`src/rtl/upg_loader.sv`:
```
// UART programming loader: parses LEN | BASE | LEN x 32-bit LE words from a byte
// stream and issues one-cycle word writes to the instruction/data RAM programming ports.
module upg_loader #(
  parameter int unsigned ADDR_W  = 15,
  parameter int unsigned TIMEOUT = 1000000
) (
  input  logic              clk,
  input  logic              rst_n,
  input  logic              start,
  input  logic [7:0]        rx_data,
  input  logic              rx_valid,
  output logic              upg_wen_o,
  output logic [ADDR_W-1:0] upg_adr_o,
  output logic [31:0]       upg_dat_o,
  output logic              upg_done_o,
  output logic              busy,
  output logic              err
);

  localparam int unsigned GAP_W = $clog2(TIMEOUT + 1);

  typedef enum logic [2:0] {
    S_IDLE,
    S_LEN0,
    S_LEN1,
    S_ADR0,
    S_ADR1,
    S_DATA,
    S_DONE
  } state_e;

  state_e            state_q, state_d;
  logic [ADDR_W-1:0] len_q, len_d;
  logic [ADDR_W-1:0] base_q, base_d;
  logic [ADDR_W-1:0] word_idx_q, word_idx_d;
  logic [1:0]        byte_idx_q, byte_idx_d;
  logic [31:0]       buf_q, buf_d;
  logic [GAP_W-1:0]  gap_q, gap_d;
  logic              wen_q, wen_d;
  logic [ADDR_W-1:0] adr_q, adr_d;
  logic [31:0]       dat_q, dat_d;
  logic              done_q, done_d;
  logic              busy_q, busy_d;
  logic              err_q, err_d;
  logic              timed_c;

  // State and output registers
  always_ff @(posedge clk or negedge rst_n) begin
    if (!rst_n) begin
      state_q    <= S_IDLE;
      len_q      <= '0;
      base_q     <= '0;
      word_idx_q <= '0;
      byte_idx_q <= '0;
      buf_q      <= '0;
      gap_q      <= '0;
      wen_q      <= 1'b0;
      adr_q      <= '0;
      dat_q      <= '0;
      done_q     <= 1'b0;
      busy_q     <= 1'b0;
      err_q      <= 1'b0;
    end else begin
      state_q    <= state_d;
      len_q      <= len_d;
      base_q     <= base_d;
      word_idx_q <= word_idx_d;
      byte_idx_q <= byte_idx_d;
      buf_q      <= buf_d;
      gap_q      <= gap_d;
      wen_q      <= wen_d;
      adr_q      <= adr_d;
      dat_q      <= dat_d;
      done_q     <= done_d;
      busy_q     <= busy_d;
      err_q      <= err_d;
    end
  end

  // Next-state, frame parsing and write generation
  always_comb begin
    state_d    = state_q;
    len_d      = len_q;
    base_d     = base_q;
    word_idx_d = word_idx_q;
    byte_idx_d = byte_idx_q;
    buf_d      = buf_q;
    gap_d      = gap_q;
    wen_d      = 1'b0;
    adr_d      = adr_q;
    dat_d      = dat_q;
    err_d      = err_q;
    timed_c    = (state_q == S_LEN1) || (state_q == S_ADR0) ||
                 (state_q == S_ADR1) || (state_q == S_DATA);

    if (start) begin
      // start overrides everything, including a byte arriving this cycle
      state_d    = S_LEN0;
      len_d      = '0;
      base_d     = '0;
      word_idx_d = '0;
      byte_idx_d = '0;
      gap_d      = '0;
      err_d      = 1'b0;
    end else if (rx_valid && (state_q != S_IDLE) && (state_q != S_DONE)) begin
      gap_d = '0;
      case (state_q)
        S_LEN0: begin
          len_d   = ADDR_W'(rx_data);
          state_d = S_LEN1;
        end
        S_LEN1: begin
          len_d   = ADDR_W'({rx_data, len_q[7:0]});
          state_d = S_ADR0;
        end
        S_ADR0: begin
          base_d  = ADDR_W'(rx_data);
          state_d = S_ADR1;
        end
        S_ADR1: begin
          base_d     = ADDR_W'({rx_data, base_q[7:0]});
          word_idx_d = '0;
          byte_idx_d = '0;
          state_d    = (len_q == '0) ? S_DONE : S_DATA;
        end
        S_DATA: begin
          case (byte_idx_q)
            2'd0:    buf_d[7:0]   = rx_data;
            2'd1:    buf_d[15:8]  = rx_data;
            2'd2:    buf_d[23:16] = rx_data;
            default: buf_d[31:24] = rx_data;
          endcase
          byte_idx_d = byte_idx_q + 2'd1;
          if (byte_idx_q == 2'd3) begin
            wen_d      = 1'b1;
            dat_d      = {rx_data, buf_q[23:0]};
            adr_d      = base_q + word_idx_q;
            word_idx_d = word_idx_q + ADDR_W'(1);
            if (word_idx_q == (len_q - ADDR_W'(1))) begin
              state_d = S_DONE;
            end
          end
        end
        default: ;
      endcase
    end else if (timed_c) begin
      // Inter-byte gap watchdog; abort drops any partial word
      if (gap_q == GAP_W'(TIMEOUT - 1)) begin
        state_d    = S_IDLE;
        err_d      = 1'b1;
        byte_idx_d = '0;
        gap_d      = '0;
      end else begin
        gap_d = gap_q + GAP_W'(1);
      end
    end

    done_d = (state_d == S_DONE);
    busy_d = (state_d == S_LEN0) || (state_d == S_LEN1) || (state_d == S_ADR0) ||
             (state_d == S_ADR1) || (state_d == S_DATA);
  end

  assign upg_wen_o  = wen_q;
  assign upg_adr_o  = adr_q;
  assign upg_dat_o  = dat_q;
  assign upg_done_o = done_q;
  assign busy       = busy_q;
  assign err        = err_q;

endmodule

```
`config.mk`:
```
export PLATFORM = asap7
export DESIGN_NAME = upg_loader
export DESIGN_NICKNAME = d
export VERILOG_FILES = /design/src/rtl/upg_loader.sv
export SDC_FILE = /design/constraint.sdc
export NUM_CORES = 1
export LEC_CHECK = 0
export ABC_AREA = 0
export BUFFER_PORTS_ARGS = -buffer_cell BUFx4_ASAP7_75t_R
export CORE_MARGIN = 1.5
export CORE_UTILIZATION = 49
export CORNER = BC
export CTS_BUF_LIST = BUFx16f_ASAP7_75t_R
export DETAILED_ROUTE_END_ITERATION = 10
export GPL_TIMING_DRIVEN = 0
export PLACE_DENSITY = 0.69
export SLEW_MARGIN = 40
export SYNTH_ARGS = -nofsm -noshare
export SYNTH_HDL_FRONTEND = slang
export SYNTH_SLANG_ARGS = --single-unit
```
`constraint.sdc`:
```
# times in ps, capacitances in fF
create_clock -name clk -period 410 [get_ports clk]
set_input_delay 41 -clock clk [delete_from_list [all_inputs] [get_ports clk]]
set_output_delay 41 -clock clk [all_outputs]
set_load 1 [all_outputs]
```
Yosys cells after proc, flatten, opt, wreduce, memory -nomap -nowiden
Index checks and enable logic that the tools add are counted.
- add/subtract/negate cells: 5
- muxes and demuxes: 35
- equal/unequal tests: 22
- bitwise operators: 1
- reductions and logical operators: 33
- operators with widths (cell ; count):
    two-way mux 15 bit ; 7
    case mux 15 bit (2 select lines) ; 3
    two-way mux 20 bit ; 4
    adder 20 x 1 -> 20 bit (second input constant) ; 1
    == test 20 bit (second input constant) ; 1
    two-way mux 3 bit ; 6
    nonzero test 3 bit ; 6
    AND reduction 4 bit ; 4
    adder 15 x 1 -> 15 bit (second input constant) ; 1
    adder 15 bit ; 1
    == test 15 bit ; 1
    == test 3 bit (second input constant) ; 5
    zero test 15 bit ; 1
    case mux 3 bit (5 select lines) ; 1
    AND reduction 3 bit ; 5
    subtractor 15 x 1 -> 15 bit (second input constant) ; 1
    == test 3 x 2 -> 1 bit (second input constant) ; 4
    two-way mux 2 bit ; 5
    nonzero test 2 bit ; 5
    two-way mux 1 bit ; 8
    logical OR 1 bit ; 7
    == test 3 x 1 -> 1 bit (second input constant) ; 2
    != test 2 bit (second input constant) ; 3
    == test 2 bit (second input constant) ; 2
    10 further kinds ; 12
- word-level logic and storage cells: 113
- register bits: 145

Longest topological paths before layout
Gate-level depths: netlist (run 1).
- depth after elaboration: 12
- gate-level depth with buffers: 14
- mapped depth without buffers: 14

Least setup slack after synthesis (run 1)
OpenSTA, ideal clock, no wires.
- kind: reg2reg
- start point: reg word_idx_q[1]
- end point: reg adr_q[13] (netlist: upg_adr_o[13])
- cell stages (with the launch flop): 15
- setup time: 14.7 ps
- required time: 395.3 ps
- data arrival time: 319.6 ps
- slack: 75.8 ps
- path buffers: 0
- path through: DFFASRHQNx1 > INVx1 > FAx1 > MAJx2 > MAJx2 > INVx1 > FAx1 > MAJx2 > OA221x2 > OAI22x1 > AOI22x1 > MAJx2 > MAJx2 > XNOR2x2 > OA21x2
- longest elaborated chain between the ends: 1
- ends and longest elaborated chain (element ; RTL line ; RTL):
    start: declaration ; 35 ; logic [ADDR_W-1:0] word_idx_q, word_idx_d;
    start signal: assignment ; 67 ; word_idx_q <= word_idx_d;
    adder 15 bit ; 137 ; adr_d = base_q + word_idx_q;
    end signal: assignment ; 72 ; adr_q <= adr_d;
    end: declaration ; 40 ; logic [ADDR_W-1:0] adr_q, adr_d;
No other way between the ends.
A chain may end at the register's enable or synchronous reset.

Worst setup path in the final report (run 1)
Ends and elaborated chain as after synthesis.

==> results of run 1 <==
[synthesized netlist by cell type (2+ instances only)]
library cell and n:
AOI21x1 11, MAJx2 9, AO221x1 2, AOI22x1 2, OR3x1 24, BUFx2 38, OR4x1 5, AND3x1 65
AO22x1 16, AOI211x1 5, OA211x2 10, OR5x1 4, NAND2x1 63, DFFASRHQNx1 145, AND4x2 3, FAx1 3
OA22x2 3, OA21x2 48, AO21x1 75, NAND3x1 2, AND5x2 4, NOR2x1 43, INVx1 107, OAI21x1 14
BUFx6f 2, AO32x1 2, OA222x2 2, BUFx3 2, XNOR2x2 28, OR2x2 16, XOR2x2 17, AND2x2 20
AND4x1 4
[kinds of logic (layout without fill, tap and decap cells)]
group           count (synthesis)  in the layout
simple gates                  254            254
compound gates                195            195
buf+inv                       150            245
flops                         145            145
xor+xnor                       46             46
fa+ha+maj                      12             12
other cells                     1            145
[routing by layer]
layer	GRT usage [%]	vias to the layer above	wire length, µm
M7	0	-	0
M3	15.7	415	1110
M5	1.57	0	41
M6	0	0	0
M2	20.3	4480	919
M1	-	2973	-
M4	1.93	52	204
[critical path, cell delays in order (launching register included)]
cell         delay, ps
DFFASRHQNx1         52
INVx1               24
FAx1                29
MAJx2               28
MAJx2               20
INVx1                9
FAx1                20
MAJx2               28
OA221x2             26
OAI22x1             12
AOI22x1             13
MAJx2               23
MAJx2               20
XNOR2x2             20
OA21x2              14
[through the flow]
stage	util (%)	cells	area, µm²	worst slack, ps
2_1_floorplan	-	947	123	75.8
3_3_place_gp	57.0	1120	133	60.7
3_5_place_dp	57.3	1122	133	58.4
4_1_cts	60.7	1154	141	54.9
5_1_grt	60.7	1154	141	44.9
6_report	60.7	1154	141	52.8
[area by class of cell]
type	instances	area [µm²]	share of cell area, %
Timing Repair Buffer	64	6.95	4.92
Tie cell	145	6.34	4.49
Tap cell	112	3.27	2.31
Buffer	42	3.24	2.29
Inverter	108	4.74	3.35
Sequential cell	145	55.0	38.9
Clock inverter	14	2.46	1.74
Clock buffer	17	5.45	3.86
Multi-Input combinational cell	507	53.9	38.1
[power by group through the flow]
stage          registers (mW)  logic (mW)  clock network [mW]
6_report                0.409       0.225               0.683
5_1_grt                 0.411       0.236               0.704
4_1_cts                 0.410       0.224               0.687
3_5_place_dp            0.417       0.223                   0
3_3_place_gp            0.417       0.219                   0
2_1_floorplan           0.414       0.182                   0
[registers in the layout, summed over array words and instances (netlist names)]
name and cells:
base_q 15, upg_adr_o 15, upg_wen_o 1, upg_done_o 1
state_q 3, err 1, gap_q 20, buf_q 24
byte_idx_q 2, word_idx_q 15, upg_dat_o 32, busy 1
len_q 15
[what timing repair did]
item,CTS,global route
setup buffers,0,0
endpoints found under the setup margin,0,0
hold buffers,1,0
hold endpoints to repair,1,0
[worst paths after layout]
kind                            slack, ps     startpoint  cells past startpoint             to
max in group asynchronous             314          rst_n                      3       len_q[8]
worst min register to register         46      buf_q[22]                      2  upg_dat_o[22]
worst max register to register         53  word_idx_q[1]                     14  upg_adr_o[13]
worst min-delay path                   11          rst_n                      2  upg_dat_o[17]
min in group clk                       19     rx_data[7]                      2       buf_q[7]
worst max-delay path                   53  word_idx_q[1]                     14  upg_adr_o[13]
==> summary.md, run 1 <==
| Metric | Value |
|---|---|
| Critical path class | `register to register` |
| Highest attainable clock frequency | `2800 MHz` |
| Most area-hungry cell type in the Yosys netlist | `DFFASRHQNx1` |
| CTS-repair resized insts | `0` |
| Detailed-router iteration count before antenna repair | `3` |
| WP data arrival | `388 ps` |
| Clock power frac | `51.8%` |
| Initial cell density of the core | `50.2%` |
| Number of cells produced by synthesis | `803` |
| Largest net degree at the start of global routing | `59` |
| Post-synthesis share of cell area spent on full adders, half adders and majority gates | `1.53%` |
| Top cell type's share of synthesized area | `47.0%` |
| Share of the clock period used by the worst path | `87.1%` |
| Final worst path period need | `357 ps` |
| Post-detailed-routing wire length | `2280 µm` |
| Reported net switching power | `0.426 mW` |
| Final setup skew | `4.55 ps` |
| Via/cell ratio | `6.86` |
| Area of the mapped netlist | `117 µm²` |
| Startpoint Class | `register` |
| CTS Root Buffer Type | `BUFx16f` |
| Layout Area Growth over Synthesis | `20.9%` |
| Fill count | `1224` |
| Ant diodes | `0` |
| Run status | `finished, final reports clean` |
| Synth cell types | `42` |
| Pint | `0.891 mW` |
| Yosys warning count | `1` |
| Detailed-route via count | `7920` |
| Fin Hold WS | `10.5 ps` |
| Net count, final | `1045` |
| Post-DP HPWL | `1650 µm` |
| Max-capacitance violation count | `0` |
| Highest ir drop seen on vdd | `5620 µV` |
| Post-route setup TNS | `0 ps` |
| Wire length per cell after detailed routing | `1.97 µm` |
| Top library cells by usage in the layout, fill and taps aside | `DFFASRHQNx1 (145), TIEHIx1 (145), INVx1 (107)` |
| Final Total Pwr | `1.32 mW` |
| Async SR Flop Fraction | `100%` |
| Total count of hold-check failures in the final report | `0` |
| CTS Buf Count | `17` |
| Fraction of layout instances using a drive strength above 1 | `28.9%` |
| Category of the worst setup path capture point | `register` |
| Post-route DRC violation count | `0` |
| Global Route Usage Sum | `8.05%` |
| Simple logic cell fraction of the synthesized area | `20.1%` |
| CP Max Fanout | `5` |
| Routability Congestion | `0.556` |
| Compound-Gate Fraction of Synth Area | `18.1%` |
| Number of synthesized register bits | `145` |
| Die area | `340 µm²` |
| Global route total overflow | `0` |
| Die height | `18.4 µm` |
| Clock Latency Late Sink | `48 ps` |
| Actual transition at the worst max-transition pin | `124 ps` |
| Pins Over Slew Limit | `0` |
| Per-instance average area after synthesis | `0.146 µm²` |
| CTS tree | `done` |
| Dominant combinational cell family by area after synthesis | `simple AND/OR/NAND/NOR gates` |
| I/O pin count | `63` |
| Wire length of the first global-routing pass | `3560 µm` |
| Die X | `18.4 µm` |
| Main synth FF type | `DFFASRHQNx1` |
| Clock Path Buffers | `2` |
| Leakage power summed over all cells | `76.7 nW` |
| Areal power density over the cells | `9320 mW/mm²` |
| Level count of the clock H-tree | `4` |
| Sequential power share | `31.1%` |
| CORE AREA | `233 µm²` |
| Worst relative slew slack | `61.3%` |
| Setup violations, final | `0` |
| Quantity of I/O buffers inserted on ports | `61` |
| Synthesized-area fraction occupied by xor and xnor cells | `6.32%` |
| Initial DRC count | `156` |
| Num rows | `56` |
| Num Clock Sinks | `145` |
| Reg clk slew, reported paths | `11 ps` |
| Number of antenna-violating nets in the routed design | `0` |
| Unrepaired setup endpoints after global routing | `no` |
| Net switching share of the total power | `32.3%` |
| Kind of path behind the tightest hold check | `input pin to async pin` |
| Required time of the critical path | `441 ps` |
| Fraction of the yosys area taken by sequential cells | `47.0%` |
| Via count of the first global-routing pass | `6909` |
| Most area-consuming cells after synthesis | `DFFASRHQNx1 (47%), AO21x1 (5.6%), AND3x1 (4.9%)` |
| Combinational share of power | `17.1%` |
No activity file was read; power rests on OpenSTA's default activity.
==> run 2, diff against run 1 <==
--- a/config.mk
+++ b/config.mk
@@ -14,3 +14,2 @@
 export DETAILED_ROUTE_END_ITERATION = 10
-export GPL_TIMING_DRIVEN = 0
 export PLACE_DENSITY = 0.69
--- a/constraint.sdc
+++ b/constraint.sdc
@@ -4,2 +4,2 @@
 set_output_delay 41 -clock clk [all_outputs]
-set_load 1 [all_outputs]
+set_load 2 [all_outputs]
==> run 2 against run 1 <==
Hold slack improved by 0.29 ps. Critical path type unchanged. Critical path depth unchanged. Register-to-register slack improved by 5 ps. Combinational power decreased by 5%. Largest cell class unchanged. Via count decreased by 1.8%. Clock-buffer cell count unchanged. Flip-flop and latch count unchanged. First-iteration DRC count increased by 51%. Total power increased by 0.90%. Final cell count decreased by 2.9%.
==> summary.md, run 2 (synthesis gave the netlist of run 1 again) <==
| Metric | Value |
|---|---|
| RR Endpoint | `upg_adr_o[13]` |
| Worst reg-to-reg setup slack | `58 ps (+5 ps)` |
| Post-DP HPWL | `1550 µm (-6.1%)` |
| Actual transition at the worst max-transition pin | `115 ps (-9.05 ps)` |
| Global Route Usage Sum | `7.93% (-0.12 points)` |
| Post-route setup TNS | `0 ps (unchanged)` |
| Run status | `finished, final reports clean` |
| Areal power density over the cells | `9490 mW/mm² (+1.8%)` |
| Highest ir drop seen on vdd | `5750 µV (+2.4%)` |
| Ant diodes | `0 (unchanged)` |
| Ordered cell list for the critical path | `INVx1 > FAx1 > MAJx2 > MAJx2 > INVx1 > FAx1 > MAJx2 > OA221x2 > OAI22x1 > AOI22x1 > MAJx2 > MAJx2 > XNOR2x2 > OA21x2` |
| Via/cell ratio | `6.94 (+1.1%)` |
| Placed cell area | `130 µm² (-2.3%)` |
| Post-route DRC violation count | `0 (unchanged)` |
| Leakage power summed over all cells | `74.0 nW (-3.5%)` |
| Global route total overflow | `0 (unchanged)` |
| Final setup skew | `5.41 ps (+0.857 ps)` |
| Flip-flop count of the largest register after layout | `32 (unchanged)` |
| Initial cell density of the core | `50.2% (unchanged)` |
| Num rows | `56 (unchanged)` |
| Setup violations, final | `0 (unchanged)` |
| Largest net degree at the start of global routing | `98 (+66%)` |
| CTS Buf Count | `17 (unchanged)` |
| Layout Area Growth over Synthesis | `19.8%` |
| Category of the worst setup path capture point | `register` |
| Num Clock Sinks | `145 (unchanged)` |
| Max-capacitance violation count | `0 (unchanged)` |
| Beginning of the worst register-to-register path | `word_idx_q[1]` |
| Wire length of the first global-routing pass | `3520 µm (-0.90%)` |
| Via count of the first global-routing pass | `6874 (-0.51%)` |
| Initial DRC count | `236 (+51%)` |
| Logic depth of the worst register-to-register path | `14 (unchanged)` |
| M4 wire len | `183 µm (-10%)` |
| Kind of path behind the tightest hold check | `input pin to async pin` |
| Top library cells by usage in the layout, fill and taps aside | `DFFASRHQNx1 (145), TIEHIx1 (145), INVx1 (107)` |
| CP Max Fanout | `5 (unchanged)` |
| Detailed-router iteration count before antenna repair | `4 (+1)` |
| Worst-path cell with the longest stage delay | `DFFASRHQNx1` |
| Fraction of layout instances using a drive strength above 1 | `26.6% (-2.3 points)` |
| Footprint of the multi-input gates | `53.9 µm² (unchanged)` |
| Total count of hold-check failures in the final report | `0 (unchanged)` |
| Reg clk slew, reported paths | `12 ps (about the same)` |
| Detailed-route via count | `7779 (-1.8%)` |
| Delay of the slowest cell on the worst path | `51 ps (about the same)` |
| Unrepaired setup endpoints after global routing | `no` |
| Final design instance area without fill | `140 µm² (-0.92%)` |
| CORE AREA | `233 µm² (unchanged)` |
| Clock Path Buffers | `2 (unchanged)` |
| Die height | `18.4 µm (unchanged)` |
| Level count of the clock H-tree | `4 (unchanged)` |
| Startpoint Class | `register` |
| Die X | `18.4 µm (unchanged)` |
| I/O pin count | `63 (unchanged)` |
| Highest attainable clock frequency | `2840 MHz (+1.4%)` |
| Required time of the critical path | `441 ps (about the same)` |
| Register area | `55.0 µm² (unchanged)` |
| Net count, final | `1011 (-3.3%)` |
| WP data arrival | `383 ps (-5 ps)` |
| Die area | `340 µm² (unchanged)` |
| Final Total Pwr | `1.33 mW (+0.90%)` |
| Critical Path Most Common Cell | `MAJx2` |
| Routability Congestion | `0.551 (-0.95%)` |
| Length of routed wiring on M2 | `886 µm (-3.6%)` |
| Final worst path period need | `352 ps (-4.80 ps)` |
| Clock Latency Late Sink | `48 ps (about the same)` |
| Number of antenna-violating nets in the routed design | `0 (unchanged)` |
| Post-detailed-routing wire length | `2210 µm (-3.0%)` |
| Critical path class | `register to register` |
| Share of the clock period used by the worst path | `85.9% (-1.2 points)` |
| M3 Routed Length | `1090 µm (-2.5%)` |
| Worst relative slew slack | `64.1% (+2.8 points)` |
| Pins Over Slew Limit | `0 (unchanged)` |
| CTS Root Buffer Type | `BUFx16f` |
| Fill count | `1181 (-3.5%)` |
| Wire length per cell after detailed routing | `1.97 µm (-0.13%)` |
| CTS tree | `done` |
| Quantity of I/O buffers inserted on ports | `62 (+1.6%)` |
## run 2: metrics by stage
stage | setup WS, ps | cells | hold WS [ps] | utilization (%)
floorplan | 75.8 | 947 | 24.1 | -
CTS | 58.8 | 1118 | 13.3 | 59.9
global placement | 65.8 | 1086 | 46.2 | 56.0
global route | 47.3 | 1121 | 11.7 | 60.2
finish | 57.6 | 1121 | 10.8 | 60.2
detailed placement | 62.5 | 1086 | 45.3 | 56.0
## run 2: worst max-delay path by stage
stage	start	endpoint	slack [ps]
5_1_grt	word_idx_q[1]	upg_adr_o[13]	47
3_5_place_dp	word_idx_q[1]	upg_adr_o[13]	62
2_1_floorplan	word_idx_q[1]	upg_adr_o[13]	76
4_1_cts	word_idx_q[1]	upg_adr_o[13]	59
3_3_place_gp	word_idx_q[1]	upg_adr_o[13]	66
6_report	word_idx_q[1]	upg_adr_o[13]	58
## run 2: cell type report
cell class | instances | share of cell area (%)
clock inverter | 15 | 2.55
tie | 145 | 4.53
inverter | 108 | 3.39
tap | 112 | 2.33
multi-input combinational | 507 | 38.5
timing repair buffer | 72 | 5.55
sequential | 145 | 39.3
clock buffer | 17 | 3.89
## run 2: power by group
part | internal, mW | total (mW) | switching (mW)
logic | 0.101 | 0.213 | 0.112
registers | 0.381 | 0.416 | 0.0351
clock network | 0.410 | 0.700 | 0.289
total | 0.892 | 1.33 | 0.436
## run 2: critical path: cells and delay by family, from the launching register on
family | cells | cell delay [ps]
compound gates | 4 | 66
xor+xnor | 1 | 21
fa+ha+maj | 7 | 165
buf+inv | 2 | 30
flops | 1 | 51
## run 2: repair_timing
item	CTS	global route
endpoints found under the hold margin	0	1
hold buffers	0	1
setup endpoints to repair	0	0
setup buffers	0	0
resized for setup	0	0
## run 2: layer usage
layer	vias to the layer above	track usage, %	share of wire [%]
M1	2905	-	-
M5	0	1.98	2.5
M3	387	15.8	49
M6	0	0	0
M2	4431	19.5	40
M7	-	0	0
M4	56	1.57	8.3
==> run 3, diff against run 2 <==
Settings changed: CELL_PAD_IN_SITES_DETAIL_PLACEMENT set to 0, CELL_PAD_IN_SITES_GLOBAL_PLACEMENT set to 1, CORE_ASPECT_RATIO set to 0.8, PLACE_DENSITY 0.69 to unset, PLACE_DENSITY_LB_ADDON set to 0.1.
==> run 3 against run 2 <==
Flip-flop and latch count unchanged. Register-to-register slack worse by 7 ps. Combinational power about the same. Largest cell class unchanged. Critical path depth unchanged. Global-route usage up 0.44 points. Via count up 0.30%.
==> summary.md, run 3 (synthesis gave the netlist of run 1 again) <==
| Metric | Value |
|---|---|
| Actual transition at the worst max-transition pin | `146 ps (+31.4 ps)` |
| Routability Congestion | `0.548 (-0.38%)` |
| Highest attainable clock frequency | `2790 MHz (-1.8%)` |
| Pins Over Slew Limit | `0 (unchanged)` |
| Post-Place Setup Slack | `60.2 ps (-2.28 ps)` |
| Share of the clock period used by the worst path | `87.5% (+1.6 points)` |
| Sequential power share | `31.7% (+0.4 points)` |
| CORE AREA | `233 µm² (about the same)` |
| Wire length per cell after detailed routing | `2.09 µm (+6.2%)` |
| Final setup skew | `9.99 ps (+4.58 ps)` |
| Number of antenna-violating nets in the routed design | `0 (unchanged)` |
| Run status | `finished, final reports clean` |
| Footprint of the multi-input gates | `53.9 µm² (unchanged)` |
| Wire length of the first global-routing pass | `3630 µm (+3.1%)` |
| Placed cell area | `130 µm² (-0.29%)` |
| Num Clock Sinks | `145 (unchanged)` |
| Top library cells by usage in the layout, fill and taps aside | `DFFASRHQNx1 (145), TIEHIx1 (145), INVx1 (106)` |
| Beginning of the worst register-to-register path | `word_idx_q[1]` |
| WP data arrival | `390 ps (+7 ps)` |
| Register area | `55.0 µm² (unchanged)` |
| Ant diodes | `0 (unchanged)` |
| Fraction of layout instances using a drive strength above 1 | `26.5% (-0.047 points)` |
| Via count of the first global-routing pass | `6852 (-0.32%)` |
| CTS-repair resized insts | `0 (unchanged)` |
| Die height | `16.8 µm (-8.8%)` |
| Post-DP HPWL | `1620 µm (+4.1%)` |
| Detailed-route via count | `7802 (+0.30%)` |
| Global route total overflow | `0 (unchanged)` |
| I/O pin count | `63 (unchanged)` |
| CTS Buf Count | `17 (unchanged)` |
| CP Max Fanout | `5 (unchanged)` |
| Reported net switching power | `0.428 mW (-1.9%)` |
| Highest ir drop seen on vdd | `4920 µV (-15%)` |
| Final design instance area without fill | `138 µm² (-1.2%)` |
| Required time of the critical path | `441 ps (about the same)` |
| Startpoint Class | `register` |
| Fin Hold WS | `6.57 ps (-4.26 ps)` |
| M4 wire len | `223 µm (+22%)` |
| Category of the worst setup path capture point | `register` |
| Flip-flop count of the largest register after layout | `32 (unchanged)` |
| Fill count | `1243 (+5.2%)` |
| Slack of the critical path | `51.0 ps (-6.57 ps)` |
| Clock Path Buffers | `2 (unchanged)` |
| Die X | `20.3 µm (+9.9%)` |
| Unrepaired setup endpoints after global routing | `no` |
| Post-route DRC violation count | `0 (unchanged)` |
| Largest net degree at the start of global routing | `81 (-17%)` |
| CTS tree | `done` |
| Max-capacitance violation count | `0 (unchanged)` |
| Final worst path period need | `359 ps (+6.57 ps)` |
| Level count of the clock H-tree | `4 (unchanged)` |
| Total count of hold-check failures in the final report | `0 (unchanged)` |
| Leakage power summed over all cells | `73.5 nW (-0.65%)` |
| Post-detailed-routing wire length | `2320 µm (+4.9%)` |
| Initial cell density of the core | `50.3% (about the same)` |
| Combinational share of power | `16.1% (about the same)` |
| Kind of path behind the tightest hold check | `input pin to async pin` |
| Num rows | `50 (-11%)` |
| Via/cell ratio | `7.05 (+1.6%)` |
| Layout Area Growth over Synthesis | `18.3%` |
| Clock Latency Late Sink | `52 ps (+4 ps)` |
| Global Route Usage Sum | `8.37% (+0.44 points)` |
| Net switching share of the total power | `32.5% (-0.31 points)` |
| Reg clk slew, reported paths | `12 ps (about the same)` |
| Worst reg-to-reg setup slack | `51 ps (-7 ps)` |
| Initial DRC count | `206 (-13%)` |
| Die area | `341 µm² (+0.17%)` |
| Clock power frac | `52.2% (-0.4 points)` |
| Pint | `0.888 mW (-0.54%)` |
| M3 Routed Length | `997 µm (-8.2%)` |
| Post-route setup TNS | `0 ps (unchanged)` |
| Final Total Pwr | `1.32 mW (-0.99%)` |
| Detailed-router iteration count before antenna repair | `4 (unchanged)` |
| Timing startpoint of the critical path | `word_idx_q[1]` |
| Net count, final | `1009 (-0.20%)` |
| Length of routed wiring on M2 | `1040 µm (+17%)` |
| Setup violations, final | `0 (unchanged)` |
| Quantity of I/O buffers inserted on ports | `62 (unchanged)` |
| Areal power density over the cells | `9510 mW/mm² (+0.24%)` |
| CTS Root Buffer Type | `BUFx16f` |
| Critical path class | `register to register` |
| Worst relative slew slack | `54.3% (-9.8 points)` |
[run 3: cell type report]
class / count / area share, %
timing repair buffer: 70 / 5.37
tap: 100 / 2.11
inverter: 108 / 3.44
clock buffer: 17 / 3.94
clock inverter: 15 / 1.85
multi-input combinational: 507 / 39.0
sequential: 145 / 39.7
tie: 145 / 4.59
[run 3: metrics by stage]
step / utilization (%) / cells
global placement: 55.9 / 1073
CTS: 59.3 / 1105
floorplan: - / 947
finish: 59.5 / 1107
global route: 59.5 / 1107
detailed placement: 55.9 / 1073
[run 3: path summary, 6_finish.rpt]
check,cells past startpoint,to
worst max-delay path,14,upg_adr_o[13]
worst min-delay path,2,busy
worst max register to register,14,upg_adr_o[13]
worst min register to register,2,upg_dat_o[10]
max in group asynchronous,3,buf_q[13]
min in group clk,2,buf_q[4]
[run 3: routing by layer]
| layer | GRT usage, % | up-vias | share of wire, % |
|---|---|---|---|
| M1 | - | 2902 | - |
| M2 | 23.0 | 4415 | 45 |
| M3 | 14.1 | 425 | 43 |
| M4 | 2.34 | 60 | 9.6 |
| M5 | 1.99 | 0 | 2.6 |
| M6 | 0 | 0 | 0 |
| M7 | 0 | - | 0 |
[run 3: critical path: stages, from the launching register on]
cell	delay, ps
DFFASRHQNx1	52
INVx1	22
FAx1	28
MAJx2	28
MAJx2	20
INVx1	9
FAx1	20
MAJx2	27
OA221x2	25
OAI22x1	12
AOI22x1	14
MAJx2	23
MAJx2	20
XNOR2x2	20
OA21x2	14
[run 3: repair_timing]
action,CTS,global route
hold endpoints to repair,0,4
endpoints found under the setup margin,0,0
hold buffers,0,1
setup buffers,0,0
[run 3: power groups by stage]
stage                     sequential, mW  combinational, mW  clock [mW]
after floorplan                    0.414              0.183           0
after CTS                          0.417              0.211       0.692
final                              0.417              0.212       0.687
after detailed placement           0.424              0.210           0
after global routing               0.418              0.223       0.711
after global placement             0.424              0.209           0
